==> src/rtl/uart_tx_buffered_if.sv <==
// Byte producer <-> buffered UART transmitter: push strobe, data and status.
// Signal names match the original flat port list so callers only re-wire.
interface uart_tx_buffered_if #(
   parameter int DEPTH = 4
);
   logic [7:0]             i_data;
   logic                   i_send;
   logic                   o_tx;
   logic                   o_busy;
   logic                   o_full;
   logic [$clog2(DEPTH):0] o_count;
   logic                   o_overflow;

   modport master (
      output i_data, i_send,
      input  o_tx, o_busy, o_full, o_count, o_overflow
   );

   modport slave (
      input  i_data, i_send,
      output o_tx, o_busy, o_full, o_count, o_overflow
   );
endinterface

==> src/rtl/uart_tx_buffered.sv <==
// 8N1 UART transmitter fed by a DEPTH-entry byte FIFO.
// Overflow is sticky and clears only on reset.
module uart_tx_buffered #(
   parameter int CLKS_PER_BIT = 2703,
   parameter int DEPTH        = 4
) (
   input  logic               clk,
   input  logic               reset,
   uart_tx_buffered_if.slave  bus
);
   localparam int AW = $clog2(DEPTH);
   localparam int CW = $clog2(CLKS_PER_BIT);

   typedef logic [AW:0] cnt_t;
   typedef enum logic [1:0] {IDLE, START, DATA, STOP} state_t;

   state_t          state_q, state_d;
   logic            tx_q, tx_d;
   logic [CW-1:0]   baud_q, baud_d;
   logic [2:0]      bit_q, bit_d;
   logic [7:0]      shreg_q, shreg_d;
   logic [AW-1:0]   wr_ptr_q, wr_ptr_d;
   logic [AW-1:0]   rd_ptr_q, rd_ptr_d;
   cnt_t            count_q, count_d;
   logic            ovf_q, ovf_d;
   logic [7:0]      mem_q [DEPTH];

   logic            full;
   logic            push;
   logic            pop;
   logic            bit_end;

   assign full    = (count_q == cnt_t'(DEPTH));
   assign push    = bus.i_send && !full;
   assign pop     = (state_q == IDLE) && (count_q != '0);
   assign bit_end = (baud_q == CW'(CLKS_PER_BIT - 1));

   // A full FIFO drops the push even when a pop frees a slot on the same edge.
   always_comb begin
      wr_ptr_d = wr_ptr_q;
      rd_ptr_d = rd_ptr_q;
      count_d  = count_q;
      ovf_d    = ovf_q | (bus.i_send & full);
      if (push) wr_ptr_d = wr_ptr_q + AW'(1);
      if (pop)  rd_ptr_d = rd_ptr_q + AW'(1);
      case ({push, pop})
         2'b10:   count_d = count_q + cnt_t'(1);
         2'b01:   count_d = count_q - cnt_t'(1);
         default: count_d = count_q;
      endcase
   end

   always_comb begin
      state_d = state_q;
      tx_d    = tx_q;
      baud_d  = baud_q;
      bit_d   = bit_q;
      shreg_d = shreg_q;
      case (state_q)
         IDLE: begin
            tx_d = 1'b1;
            if (pop) begin
               state_d = START;
               tx_d    = 1'b0;
               baud_d  = '0;
               bit_d   = '0;
               shreg_d = mem_q[rd_ptr_q];
            end
         end
         START: begin
            if (bit_end) begin
               state_d = DATA;
               tx_d    = shreg_q[0];
               baud_d  = '0;
            end else begin
               baud_d = baud_q + CW'(1);
            end
         end
         DATA: begin
            if (bit_end) begin
               baud_d = '0;
               if (bit_q == 3'd7) begin
                  state_d = STOP;
                  tx_d    = 1'b1;
               end else begin
                  // Next bit is taken from shreg_q[1] as the shift lands on this edge.
                  bit_d   = bit_q + 3'd1;
                  shreg_d = {1'b0, shreg_q[7:1]};
                  tx_d    = shreg_q[1];
               end
            end else begin
               baud_d = baud_q + CW'(1);
            end
         end
         STOP: begin
            tx_d = 1'b1;
            if (bit_end) begin
               state_d = IDLE;
               baud_d  = '0;
            end else begin
               baud_d = baud_q + CW'(1);
            end
         end
         default: begin
            state_d = IDLE;
            tx_d    = 1'b1;
         end
      endcase
   end

   always_ff @(posedge clk) begin
      if (reset) begin
         state_q  <= IDLE;
         tx_q     <= 1'b1;
         baud_q   <= '0;
         bit_q    <= '0;
         shreg_q  <= '0;
         wr_ptr_q <= '0;
         rd_ptr_q <= '0;
         count_q  <= '0;
         ovf_q    <= 1'b0;
      end else begin
         state_q  <= state_d;
         tx_q     <= tx_d;
         baud_q   <= baud_d;
         bit_q    <= bit_d;
         shreg_q  <= shreg_d;
         wr_ptr_q <= wr_ptr_d;
         rd_ptr_q <= rd_ptr_d;
         count_q  <= count_d;
         ovf_q    <= ovf_d;
      end
   end

   always_ff @(posedge clk) begin
      if (!reset && push) mem_q[wr_ptr_q] <= bus.i_data;
   end

   assign bus.o_tx       = tx_q;
   assign bus.o_busy     = (state_q != IDLE) || (count_q != '0);
   assign bus.o_full     = full;
   assign bus.o_count    = count_q;
   assign bus.o_overflow = ovf_q;
endmodule

==> src/flat_wrapper.sv <==
// flat-port wrapper written by rule: the top's interface ports become plain ports
module uart_tx_buffered_flat 
#(
   parameter int CLKS_PER_BIT = 2703,
   parameter int DEPTH        = 4
)
  (clk, reset, bus_i_data, bus_i_send, bus_o_tx, bus_o_busy, bus_o_full, bus_o_count, bus_o_overflow);
  uart_tx_buffered_if #(.DEPTH(DEPTH)) bus_i ();
  input  logic clk;
  input  logic reset;
  input wire logic [$bits(bus_i.i_data)-1:0] bus_i_data;
  input wire logic [$bits(bus_i.i_send)-1:0] bus_i_send;
  output wire logic [$bits(bus_i.o_tx)-1:0] bus_o_tx;
  output wire logic [$bits(bus_i.o_busy)-1:0] bus_o_busy;
  output wire logic [$bits(bus_i.o_full)-1:0] bus_o_full;
  output wire logic [$bits(bus_i.o_count)-1:0] bus_o_count;
  output wire logic [$bits(bus_i.o_overflow)-1:0] bus_o_overflow;
  assign bus_i.i_data = bus_i_data;
  assign bus_i.i_send = bus_i_send;
  assign bus_o_tx = bus_i.o_tx;
  assign bus_o_busy = bus_i.o_busy;
  assign bus_o_full = bus_i.o_full;
  assign bus_o_count = bus_i.o_count;
  assign bus_o_overflow = bus_i.o_overflow;
  uart_tx_buffered #(.CLKS_PER_BIT(CLKS_PER_BIT), .DEPTH(DEPTH)) u_core (.clk(clk), .reset(reset), .bus(bus_i));
endmodule
==> config.mk <==
export PLATFORM = asap7
export DESIGN_NAME = uart_tx_buffered_flat
export DESIGN_NICKNAME = d
export VERILOG_FILES = /design/src/rtl/uart_tx_buffered_if.sv /design/src/rtl/uart_tx_buffered.sv /design/src/flat_wrapper.sv
export SDC_FILE = /design/constraint.sdc
export NUM_CORES = 1
export LEC_CHECK = 0
export BUFFER_PORTS_ARGS = -buffer_cell BUFx2_ASAP7_75t_R
export CORE_MARGIN = 2.5
export CORE_UTILIZATION = 55
export CORNER = WC
export CTS_CLUSTER_SIZE = 24
export DETAILED_ROUTE_END_ITERATION = 7
export PLACE_DENSITY = 0.76
export SKIP_CTS_REPAIR_TIMING = 1
export SYNTH_ARGS = -nofsm -noshare
export SYNTH_HDL_FRONTEND = slang
export SYNTH_SLANG_ARGS = --single-unit
==> constraint.sdc <==
# times in ps, capacitances in fF
create_clock -name clk -period 540 [get_ports clk]
set_input_delay 81 -clock clk [delete_from_list [all_inputs] [get_ports clk]]
set_output_delay 81 -clock clk [all_outputs]
set_load 1 [all_outputs]
==> asap7_excerpts/config.mk <==
# Excerpt of asap7/config.mk
# The design's config.mk overrides what is set with ?=.
export DONT_USE_CELLS          = *x1p*_ASAP7* *xp*_ASAP7*
export DONT_USE_CELLS          += SDF* ICG*
export IO_PLACER_H             ?= M4
export IO_PLACER_V             ?= M5
export MIN_ROUTING_LAYER       ?= M2
export MIN_CLK_ROUTING_LAYER   ?= M4
export MAX_ROUTING_LAYER       ?= M7
==> asap7_excerpts/tech.lef <==
# Excerpt of asap7/lef/asap7_tech_1x_201209.lef
LAYER M2
  TYPE ROUTING ;
  DIRECTION HORIZONTAL ;
  WIDTH 0.018 ;
  PITCH 0.045 0.036 ;
END M2
LAYER M3
  TYPE ROUTING ;
  DIRECTION VERTICAL ;
  PITCH 0.036 ;
  WIDTH 0.018 ;
END M3
LAYER M4
  TYPE ROUTING ;
  DIRECTION HORIZONTAL ;
  PITCH 0.048 ;
  WIDTH 0.024 ;
END M4
LAYER M5
  TYPE ROUTING ;
  DIRECTION VERTICAL ;
  PITCH 0.048 ;
  WIDTH 0.024 ;
END M5
LAYER M6
  TYPE ROUTING ;
  DIRECTION HORIZONTAL ;
  PITCH 0.064 ;
  WIDTH 0.032 ;
END M6
LAYER M7
  TYPE ROUTING ;
  DIRECTION VERTICAL ;
  PITCH 0.064 ;
  WIDTH 0.032 ;
  TYPE ROUTING ;
  DIRECTION VERTICAL ;
END M7
# Excerpt of asap7/lef/asap7sc7p5t_28_R_1x_220121a.lef
SITE asap7sc7p5t
  CLASS CORE ;
  SIZE 0.054 BY 0.270 ;
END asap7sc7p5t
==> asap7_excerpts/setRC.tcl <==
# Excerpt of asap7/setRC.tcl
# kohm/um and fF/um, for estimates until the routed wires are extracted.
set_layer_rc -layer M2 -resistance 4.62311E-02 -capacitance 1.84542E-01
set_layer_rc -layer M3 -resistance 3.63251E-02 -capacitance 1.53955E-01
set_layer_rc -layer M4 -resistance 2.03083E-02 -capacitance 1.89434E-01
set_layer_rc -layer M5 -resistance 1.93005E-02 -capacitance 1.71593E-01
set_layer_rc -layer M6 -resistance 1.18619E-02 -capacitance 1.76146E-01
set_layer_rc -layer M7 -resistance 1.25311E-02 -capacitance 1.47030E-01
set_wire_rc -signal -resistance 3.23151E-02 -capacitance 1.73323E-01
set_wire_rc -clock -resistance 5.13971E-02 -capacitance 1.44549E-01
==> asap7_excerpts/cells.lib <==
/* Excerpt of the cell library that the flow read, with its values unchanged. Cells: for some kinds
   of gate, the type with the most instances after synthesis of run 1. It also covers part of the
   worst setup path after synthesis of run 1. Some of that path's arcs have their delay table, in
   full. Units and nominal conditions, the same in each file, are given once. Other cells,
   attributes and tables are omitted. */
/* asap7/lib/NLDM/asap7sc7p5t_INVBUF_RVT_SS_nldm_220122.lib.gz */
library (asap7sc7p5t_INVBUF_RVT_SS_nldm_211120) {
  delay_model : table_lookup;
  capacitive_load_unit (1,ff);
  leakage_power_unit : "1pW";
  time_unit : "1ps";
  voltage_unit : "1V";
  nom_temperature : 100;
  nom_voltage : 0.63;
  operating_conditions (PVT_0P63V_100C) {
    process : 1;
    temperature : 100;
    voltage : 0.63;
  }
  cell (INVx1_ASAP7_75t_R) {
    area : 0.04374;
    leakage_power () {
      value : 707.158;
    }
    pin (Y) {
      direction : output;
      function : "!A";
    }
    pin (A) {
      direction : input;
      capacitance : 0.578766;
    }
  }
}
/* asap7/lib/NLDM/asap7sc7p5t_SEQ_RVT_SS_nldm_220123.lib */
library (asap7sc7p5t_SEQ_RVT_SS_nldm_220123) {
  lu_table_template (delay_template_7x7) {
    variable_1 : input_net_transition;
    variable_2 : total_output_net_capacitance;
  }
  cell (DFFHQNx1_ASAP7_75t_R) {
    area : 0.2916;
    leakage_power () {
      value : 3148.24;
    }
    pin (QN) {
      direction : output;
      function : "IQN";
      timing () {
        related_pin : "CLK";
        timing_sense : non_unate;
        timing_type : rising_edge;
        cell_fall (delay_template_7x7) {
          index_1 ("5, 10, 20, 40, 80, 160, 320");
          index_2 ("0.72, 1.44, 2.88, 5.76, 11.52, 23.04, 46.08");
          values ( \
            "68.9433, 77.2515, 90.3294, 109.369, 140.568, 197.644, 309.42", \
            "70.7562, 79.0601, 92.1511, 111.196, 142.39, 199.458, 311.233", \
            "74.375, 82.6789, 95.7604, 114.813, 145.952, 203.077, 314.854", \
            "81.2066, 89.5065, 102.591, 121.647, 152.842, 209.916, 321.694", \
            "91.8459, 100.137, 113.216, 132.27, 163.476, 220.554, 332.333", \
            "106.723, 115.02, 128.135, 147.19, 178.431, 235.508, 347.295", \
            "127.73, 135.986, 149.019, 168.13, 199.333, 256.593, 368.331" \
          );
        }
      }
    }
    pin (CLK) {
      direction : input;
      capacitance : 0.446638;
    }
    pin (D) {
      direction : input;
      capacitance : 0.524726;
    }
    ff (IQN,IQNN) {
      clocked_on : "CLK";
      next_state : "!D";
    }
  }
}
/* asap7/lib/NLDM/asap7sc7p5t_SIMPLE_RVT_SS_nldm_211120.lib.gz */
library (asap7sc7p5t_SIMPLE_RVT_SS_nldm_211120) {
  lu_table_template (delay_template_7x7_x1) {
    variable_1 : input_net_transition;
    variable_2 : total_output_net_capacitance;
  }
  cell (AND2x4_ASAP7_75t_R) {
    area : 0.1458;
    pin (Y) {
      direction : output;
      function : "(A * B)";
      timing () {
        related_pin : "B";
        timing_sense : positive_unate;
        timing_type : combinational;
        cell_rise (delay_template_7x7_x1) {
          index_1 ("5, 10, 20, 40, 80, 160, 320");
          index_2 ("2.88, 5.76, 11.52, 23.04, 46.08, 92.16, 184.32");
          values ( \
            "26.8267, 32.4582, 42.4142, 61.3211, 98.4375, 172.419, 320.212", \
            "28.371, 33.9928, 43.9533, 62.8167, 99.9406, 173.908, 321.657", \
            "31.7077, 37.3114, 47.2811, 66.1384, 103.271, 177.245, 324.986", \
            "37.8685, 43.4613, 53.421, 72.3077, 109.435, 183.454, 331.225", \
            "46.6679, 52.425, 62.5623, 81.5753, 118.725, 192.673, 340.453", \
            "58.7975, 64.7971, 75.0238, 94.0764, 131.304, 205.325, 353.032", \
            "74.5627, 81.2622, 91.7229, 110.684, 147.715, 221.954, 369.944" \
          );
        }
      }
    }
    pin (A) {
      direction : input;
      capacitance : 0.952813;
    }
    pin (B) {
      direction : input;
      capacitance : 0.914873;
    }
  }
  cell (NAND2x1_ASAP7_75t_R) {
    area : 0.08748;
    leakage_power () {
      value : 1019.9;
    }
    pin (Y) {
      direction : output;
      function : "(!A) + (!B)";
    }
    pin (A) {
      direction : input;
      capacitance : 0.924899;
    }
    pin (B) {
      direction : input;
      capacitance : 0.924444;
    }
  }
}
# Cells and area after synthesis of run 1, for the excerpt's cell types
# lib_cell count total_area_um2
set synth_cells_by_type {}
lappend synth_cells_by_type {DFFHQNx1 68 19.829}
lappend synth_cells_by_type {INVx1 47 2.056}
lappend synth_cells_by_type {NAND2x1 40 3.499}
lappend synth_cells_by_type {AND2x4 1 0.146}
lappend synth_cells_by_type {{types not in the excerpt (27)} 221 22.657}
lappend synth_cells_by_type {{all cells} 377 48.187}

# Slew, load and delay along the worst setup path after synthesis of run 1
# OpenSTA, ideal clock, no wires.
dict set report synth_path_start {
  kind {register to register}
  launch_clk_at_ps 0.0
}
# lib_cell pins edges input_slew_ps output_load_fF cell_delay_ps out_arrival_ps
set synth_path_arcs {}
lappend synth_path_arcs {DFFHQNx1 CLK->QN rise->fall 0.0 3.82 94.7 94.7}
lappend synth_path_arcs {OR4x1 C->Y fall->fall 63.7 2.54 80.1 174.8}
lappend synth_path_arcs {OR4x1 C->Y fall->fall 41.4 2.95 79.2 254.0}
lappend synth_path_arcs {OR4x1 D->Y fall->fall 45.1 1.90 73.2 327.2}
lappend synth_path_arcs {XNOR2x1 B->Y fall->rise 35.2 0.91 23.1 350.3}
lappend synth_path_arcs {AND2x4 B->Y rise->rise 29.1 0.52 29.9 380.2}
dict set report synth_path_end {
  t_arrival_ps 380.2
  t_required_ps 512.2
  path_slack_ps 131.9
}

==> results of run 1 <==
routing by layer:
metal | up-vias | wire, microns | share of wire, %
M1 | 1308 | - | -
M2 | 1681 | 352 | 45
M3 | 127 | 361 | 46
M4 | 24 | 52 | 6.6
M5 | 0 | 26 | 3.3
M6 | 0 | 0 | 0
M7 | - | 0 | 0
synthesized netlist by cell type, types with 4 or more instances:
library cell   n  area, sq um
BUFx2          8        0.583
BUFx3          7        0.612
OA211x2       28         3.27
OR5x1          4        0.467
BUFx4f         5        0.583
OA21x2        21         2.14
INVx1         47         2.06
NAND2x1       40         3.50
AOI21x1        6        0.700
OR4x1          9        0.919
OR2x2          5        0.437
DFFHQNx1      68         19.8
AND4x1         5        0.510
AND2x2        11        0.962
AND3x1        20         1.75
OAI21x1        8        0.933
AO21x1        29         2.54
OR3x1         17         1.49
XNOR2x2        5        0.802
NOR2x1        20         1.75
stage by stage:
step	area (sq um)	setup WS, ps
floorplan	48.2	132
global route	51.8	48.2
finish	51.8	65.6
detailed placement	50.0	90.8
global placement	50.0	93.8
CTS	51.8	64.3
flip-flops by register name, summed over array words and instances (netlist names), 2 cells and up, named ones only:
| signal | flops |
|---|---|
| u_core.bit_q | 3 |
| u_core.state_q | 2 |
| u_core.wr_ptr_q | 2 |
| u_core.shreg_q | 8 |
| u_core.rd_ptr_q | 2 |
| u_core.mem_q | 32 |
| u_core.baud_q | 12 |
| u_core.bus.o_count | 3 |
worst max-delay path, cell delays in order (launching register included):
cell and delay (ps):
DFFHQNx1 93, BUFx2 53, AND5x2 76, INVx1 36
BUFx2 40
path summary, 6_finish.rpt:
path                                                         start  slack, ps  cells past startpoint                           end
worst max-delay path                u_core.state_q[1]$_SDFFE_PP0P_         66                      4                    bus_o_busy
worst min-delay path                                 bus_i_data[4]         14                      2  u_core.mem_q[1][4]$_DFFE_PP_
worst max register to register  u_core.bus.o_count[1]$_SDFFE_PP0P_         79                      5  u_core.mem_q[2][4]$_DFFE_PP_
worst min register to register        u_core.bit_q[2]$_SDFFE_PP0P_         80                      1  u_core.bit_q[2]$_SDFFE_PP0P_
cells by family (layout without fill, tap and decap cells):
group	Yosys count	count (layout)	share of synthesized area, %
AO/OA/AOI/OAI	99	99	22.4
XOR/XNOR	8	8	2.69
buffers and inverters	68	87	8.08
flip-flops	68	68	41.1
AND/OR/NAND/NOR	134	134	25.7
report_power, final:
part	total (mW)	internal [mW]	leakage, nW	switching, mW
logic	0.164	0.0897	380	0.0742
clock network	0.0846	0.0426	30.1	0.0420
registers	0.190	0.168	196	0.0222
final cells by class:
cell class,count,area (sq um)
Fill cell,440,31.0
Inverter,48,2.11
Clock inverter,1,0.102
Sequential cell,68,19.8
Multi-Input combinational cell,241,24.5
Tap cell,66,1.92
Clock buffer,15,1.68
Timing Repair Buffer,23,1.69
cell usage in the layout, fill, tap and decap left out, drive strengths merged:
| cell | Yosys | routed |
|---|---|---|
| DFFHQN | 68 | 68 |
| INV | 48 | 49 |
| NAND2 | 40 | 40 |
| BUF | 20 | 38 |
| AO21 | 29 | 29 |
| OA211 | 28 | 28 |
| OA21 | 21 | 21 |
| NOR2 | 21 | 21 |
| AND3 | 20 | 20 |
| OR3 | 17 | 17 |
| AND2 | 12 | 12 |
| OR4 | 9 | 9 |
| OAI21 | 8 | 8 |
| AOI21 | 6 | 6 |
| XNOR2 | 6 | 6 |
| AND4 | 5 | 5 |
| OR2 | 5 | 5 |
| OR5 | 4 | 4 |
| AO32 | 2 | 2 |
| XOR2 | 2 | 2 |
| OA31 | 2 | 2 |
| AND5 | 1 | 1 |
| AO211 | 1 | 1 |
| AOI211 | 1 | 1 |
| OAI22 | 1 | 1 |
==> impl_results.md, run 1 <==
- Run status: finished clean
- Netlist Area Pre-Place: 48.2 sq um
- Core ar.: 82.8 sq um
- Most Crowded Layer GR: M2
- Die Width: 14.4 microns
- Layout Nets: 402
- Slew Limit Fails: 0
- Synthesis Warnings: 1
- CP Max Fanout: 8
- Starting Density: 58.2%
- Required @ worst endpoint: 459 ps
- CTS tree: done
- DR iter-0 viols: 127
- Share of cells above drive strength 1: 29.8%
- DR DRC count: 0
- Worst hold slack: 13.7 ps
- CP Class: flip-flop to primary output
- Final setup viols: 0
- Buffers added on ports: 17
- Arr. time, crit path: 393 ps
- Pin count of the biggest net entering global routing: 31
- GRT overflow: 0
- Final non-filler cell total: 462
- First-pass GRT wire length: 1320 microns
- CP Launch Type: flip-flop
- Register bit count reported by yosys: 68
- TritonCTS Sinks: 68
- Mapped Cells: 377
- Die H: 14.4 microns
- Worst vdd ir: 2470 uV
- Slew headroom: 30.6%
- Clk buf depth: 2
- Die area: 206 sq um
- Io pins: 18
- Grt M2 use: 11.4%
- Yosys cell types: 31
- Worst skew pair latency: 99 ps
- Seq/Total Area, Yosys: 41.1%
- Clock root buffer: BUFx2
- Final Hold Fails: 0
- DR vias/cell: 6.80
- GP Congestion: 0.551
- Total GRT Usage: 4.69%
- Synth Flop Type: DFFHQNx1
- Htree depth: 3
- Post-Syn Area per Cell: 0.128 sq um
- Synth async-reset ratio: 0%
- Routed WL per cell: 1.71 microns
- First-pass DRT Iterations: 4
- Class of the worst hold path: input port to flip-flop
- Leakage: 606 nW
- Fin crit share: 87.9%
- # rows: 33
- Post-DP HPWL: 567 microns
- Clock Skews: 11.2 ps
- Pwr Density: 8470 nW/um^2
- Area Overhead vs Synth: 7.50%
- Clock-pin slew on the worst setup and hold paths: 55 ps
- Number of diodes: 0
- Total power: 0.439 mW
- Unrepaired setup endpoints after global routing: false
- Routing usage on M4: 1.60%
- Placed insts: 446
- Maxcap violations: 0
- ANT nets after route: 0
- Syn Nets: 388
- Slew @ Worst Pin: 222 ps
- Max Fclk: 2.11 GHz
- Vias in the first global route: 2859
- WL final: 791 microns
- Via count: 3140
- Final setup TNS: 0 ps
- Core Util, Final: 62.6%
- GR Layer Usage M3: 8.21%
- Crit path capture type: primary output
- Min cycle time layout: 474 ps
- TritonCTS Buffers: 9
(Power assumes the default switching activity.)
==> inputs of run 2 (changes only) <==
- CORE_ASPECT_RATIO: default -> 0.8
- CTS_CLUSTER_DIAMETER: default -> 40
==> run 2 against run 1 <==
Effect of this change:
- fmax increased by 0.77%
- clock skew increased by 0.38 ps
- cell area about the same
- die area grew 0.27%
- first-iteration DRC count rose by 11%
- clock power increased by 7.4%
- critical path type unchanged
- sequential power grew 2%
- highest routed layer unchanged
- final cell count fell by 1.3%
- clock-buffer cell count unchanged
- combinational power shrank 2%
==> impl_results.md, run 2 (synthesized netlist as in run 1, its figures left out) <==
- Vias in the first global route: 2749
- Clock root buffer: BUFx2
- Arr. time, crit path: 390 ps
- Core ar.: 84.4 sq um
- CTS tree: done
- Leading cell type in the layout, fill and taps excluded: DFFHQNx1
- Io pins: 18
- First-pass DRT Iterations: 3
- Switch share: 30.8%
- Worst vdd ir: 2450 uV
- Number of diodes: 0
- Wl on M2: 334 microns
- CP Class: flip-flop to primary output
- Leakage: 611 nW
- Final setup TNS: 0 ps
- Htree depth: 3
- Clock Skews: 11.6 ps
- Net switching power figure: 0.137 mW
- Die Width: 15.5 microns
- GR Layer Usage M3: 8.30%
- WL final: 782 microns
- DR iter-0 viols: 141
- Most frequent cells in the layout: DFFHQNx1, INVx1, NAND2x1, BUFx2, AO21x1
- CP Max Fanout: 8
- Max Fclk: 2.12 GHz
- Area Overhead vs Synth: 7.53%
- RR Startpoint: u_core.bus.o_count[1]$_SDFFE_PP0P_
- Clock power share: 20.4%
- Comb power frac: 36.0%
- Min cycle time layout: 471 ps
- Internal power: 0.308 mW
- Reg power frac: 43.6%
- Grt M2 use: 11.1%
- Layout Nets: 402
- Die H: 13.4 microns
- Slew Limit Fails: 0
- Most Crowded Layer GR: M2
- Buffers added on ports: 17
- TritonCTS Sinks: 68
- GRT overflow: 0
- Required @ worst endpoint: 459 ps
- Clk buf depth: 2
- Crit path capture type: primary output
- Worst hold start: bus_i_data[6]
- Slew @ Worst Pin: 223 ps
- Setup crit start: u_core.state_q[1]$_SDFFE_PP0P_
- Maxcap violations: 0
- Worst skew pair latency: 97 ps
- Biggest regs: u_core.mem_q x32, u_core.baud_q x12, u_core.shreg_q x8
- Total GRT Usage: 4.64%
- Pin count of the biggest net entering global routing: 29
- Most flops, register: u_core.mem_q
- Unrepaired setup endpoints after global routing: false
- Share of cells above drive strength 1: 30.1%
- ANT nets after route: 0
- GP Congestion: 0.558
- Run status: finished clean
- Class of the worst hold path: input port to flip-flop
- Total power: 0.445 mW
- Max reg flops: 32
- First-pass GRT wire length: 1290 microns
- CP Launch Type: flip-flop
- Die area: 207 sq um
- Routed WL per cell: 1.71 microns
- Routing usage on M4: 1.85%
- TritonCTS Buffers: 9
- DR DRC count: 0
- # rows: 30
- Post-DP HPWL: 563 microns
- Pwr Density: 8590 nW/um^2
- Fill cells: 428
- Core Util, Final: 61.4%
- M4 WL: 73 microns
- DR vias/cell: 7.01
- M3 Wirelength: 350 microns
- Via count: 3198
- Slew headroom: 30.3%
- Clock-pin slew on the worst setup and hold paths: 58 ps
- Final setup viols: 0
- Fin crit share: 87.2%
- Final Hold Fails: 0
- Starting Density: 57.1%
-- run 2: cell count changes in the layout (fill, tap and decap cells not counted) --
cell,change
DFFHQNx2,+1
INVx5,-1
DFFHQNx1,-1
BUFx3,-1
BUFx4f,-1
BUFx10,+2
INVx3,+1
-- run 2: per-layer routing --
layer  share of wire [%]  up-vias
M1                     -     1309
M7                     0        -
M6                     0        0
M3                    45      166
M4                   9.3       25
M2                    43     1698
M5                   3.1        0
-- run 2: worst max-delay path, stage by stage, from the launching register on --
cell      delay [ps]
DFFHQNx1          92
BUFx2             53
AND5x2            76
INVx1             36
BUFx2             40
-- run 2: layout make-up --
class / count / area, sq um / share of cell area (%)
timing repair buffer: 23 / 1.68 / 3.24
inverter: 48 / 2.11 / 4.08
clock inverter: 1 / 0.0729 / 0.141
sequential: 68 / 19.8 / 38.3
multi-input combinational: 241 / 24.5 / 47.2
tap: 60 / 1.75 / 3.38
clock buffer: 15 / 1.90 / 3.66
-- run 2: metrics by stage --
step                std cells  setup WS (ps)  area, sq um  hold WS, ps
floorplan                 377            132         48.2         74.4
global placement          440           92.6         49.8         76.8
detailed placement        440           85.1         49.8         77.8
CTS                       456           65.8         51.8         10.2
global route              456           45.3         51.8         2.60
finish                    456           69.2         51.8         12.8
-- run 2: power groups by stage --
| stage | Combinational, mW | Clock (mW) | Sequential [mW] |
|---|---|---|---|
| finish | 0.160 | 0.0909 | 0.194 |
| global route | 0.169 | 0.0953 | 0.196 |
| floorplan | 0.150 | 0 | 0.191 |
| detailed placement | 0.160 | 0 | 0.199 |
| global placement | 0.158 | 0 | 0.199 |
| CTS | 0.160 | 0.0916 | 0.194 |
-- run 2: worst paths after layout --
check | end | slack (ps) | cells past startpoint
worst min register to register | u_core.bit_q[2]$_SDFFE_PP0P_ | 77 | 1
worst max-delay path | bus_o_busy | 69 | 4
worst min-delay path | u_core.mem_q[1][6]$_DFFE_PP_ | 13 | 2
worst max register to register | u_core.mem_q[2][5]$_DFFE_PP_ | 70 | 5
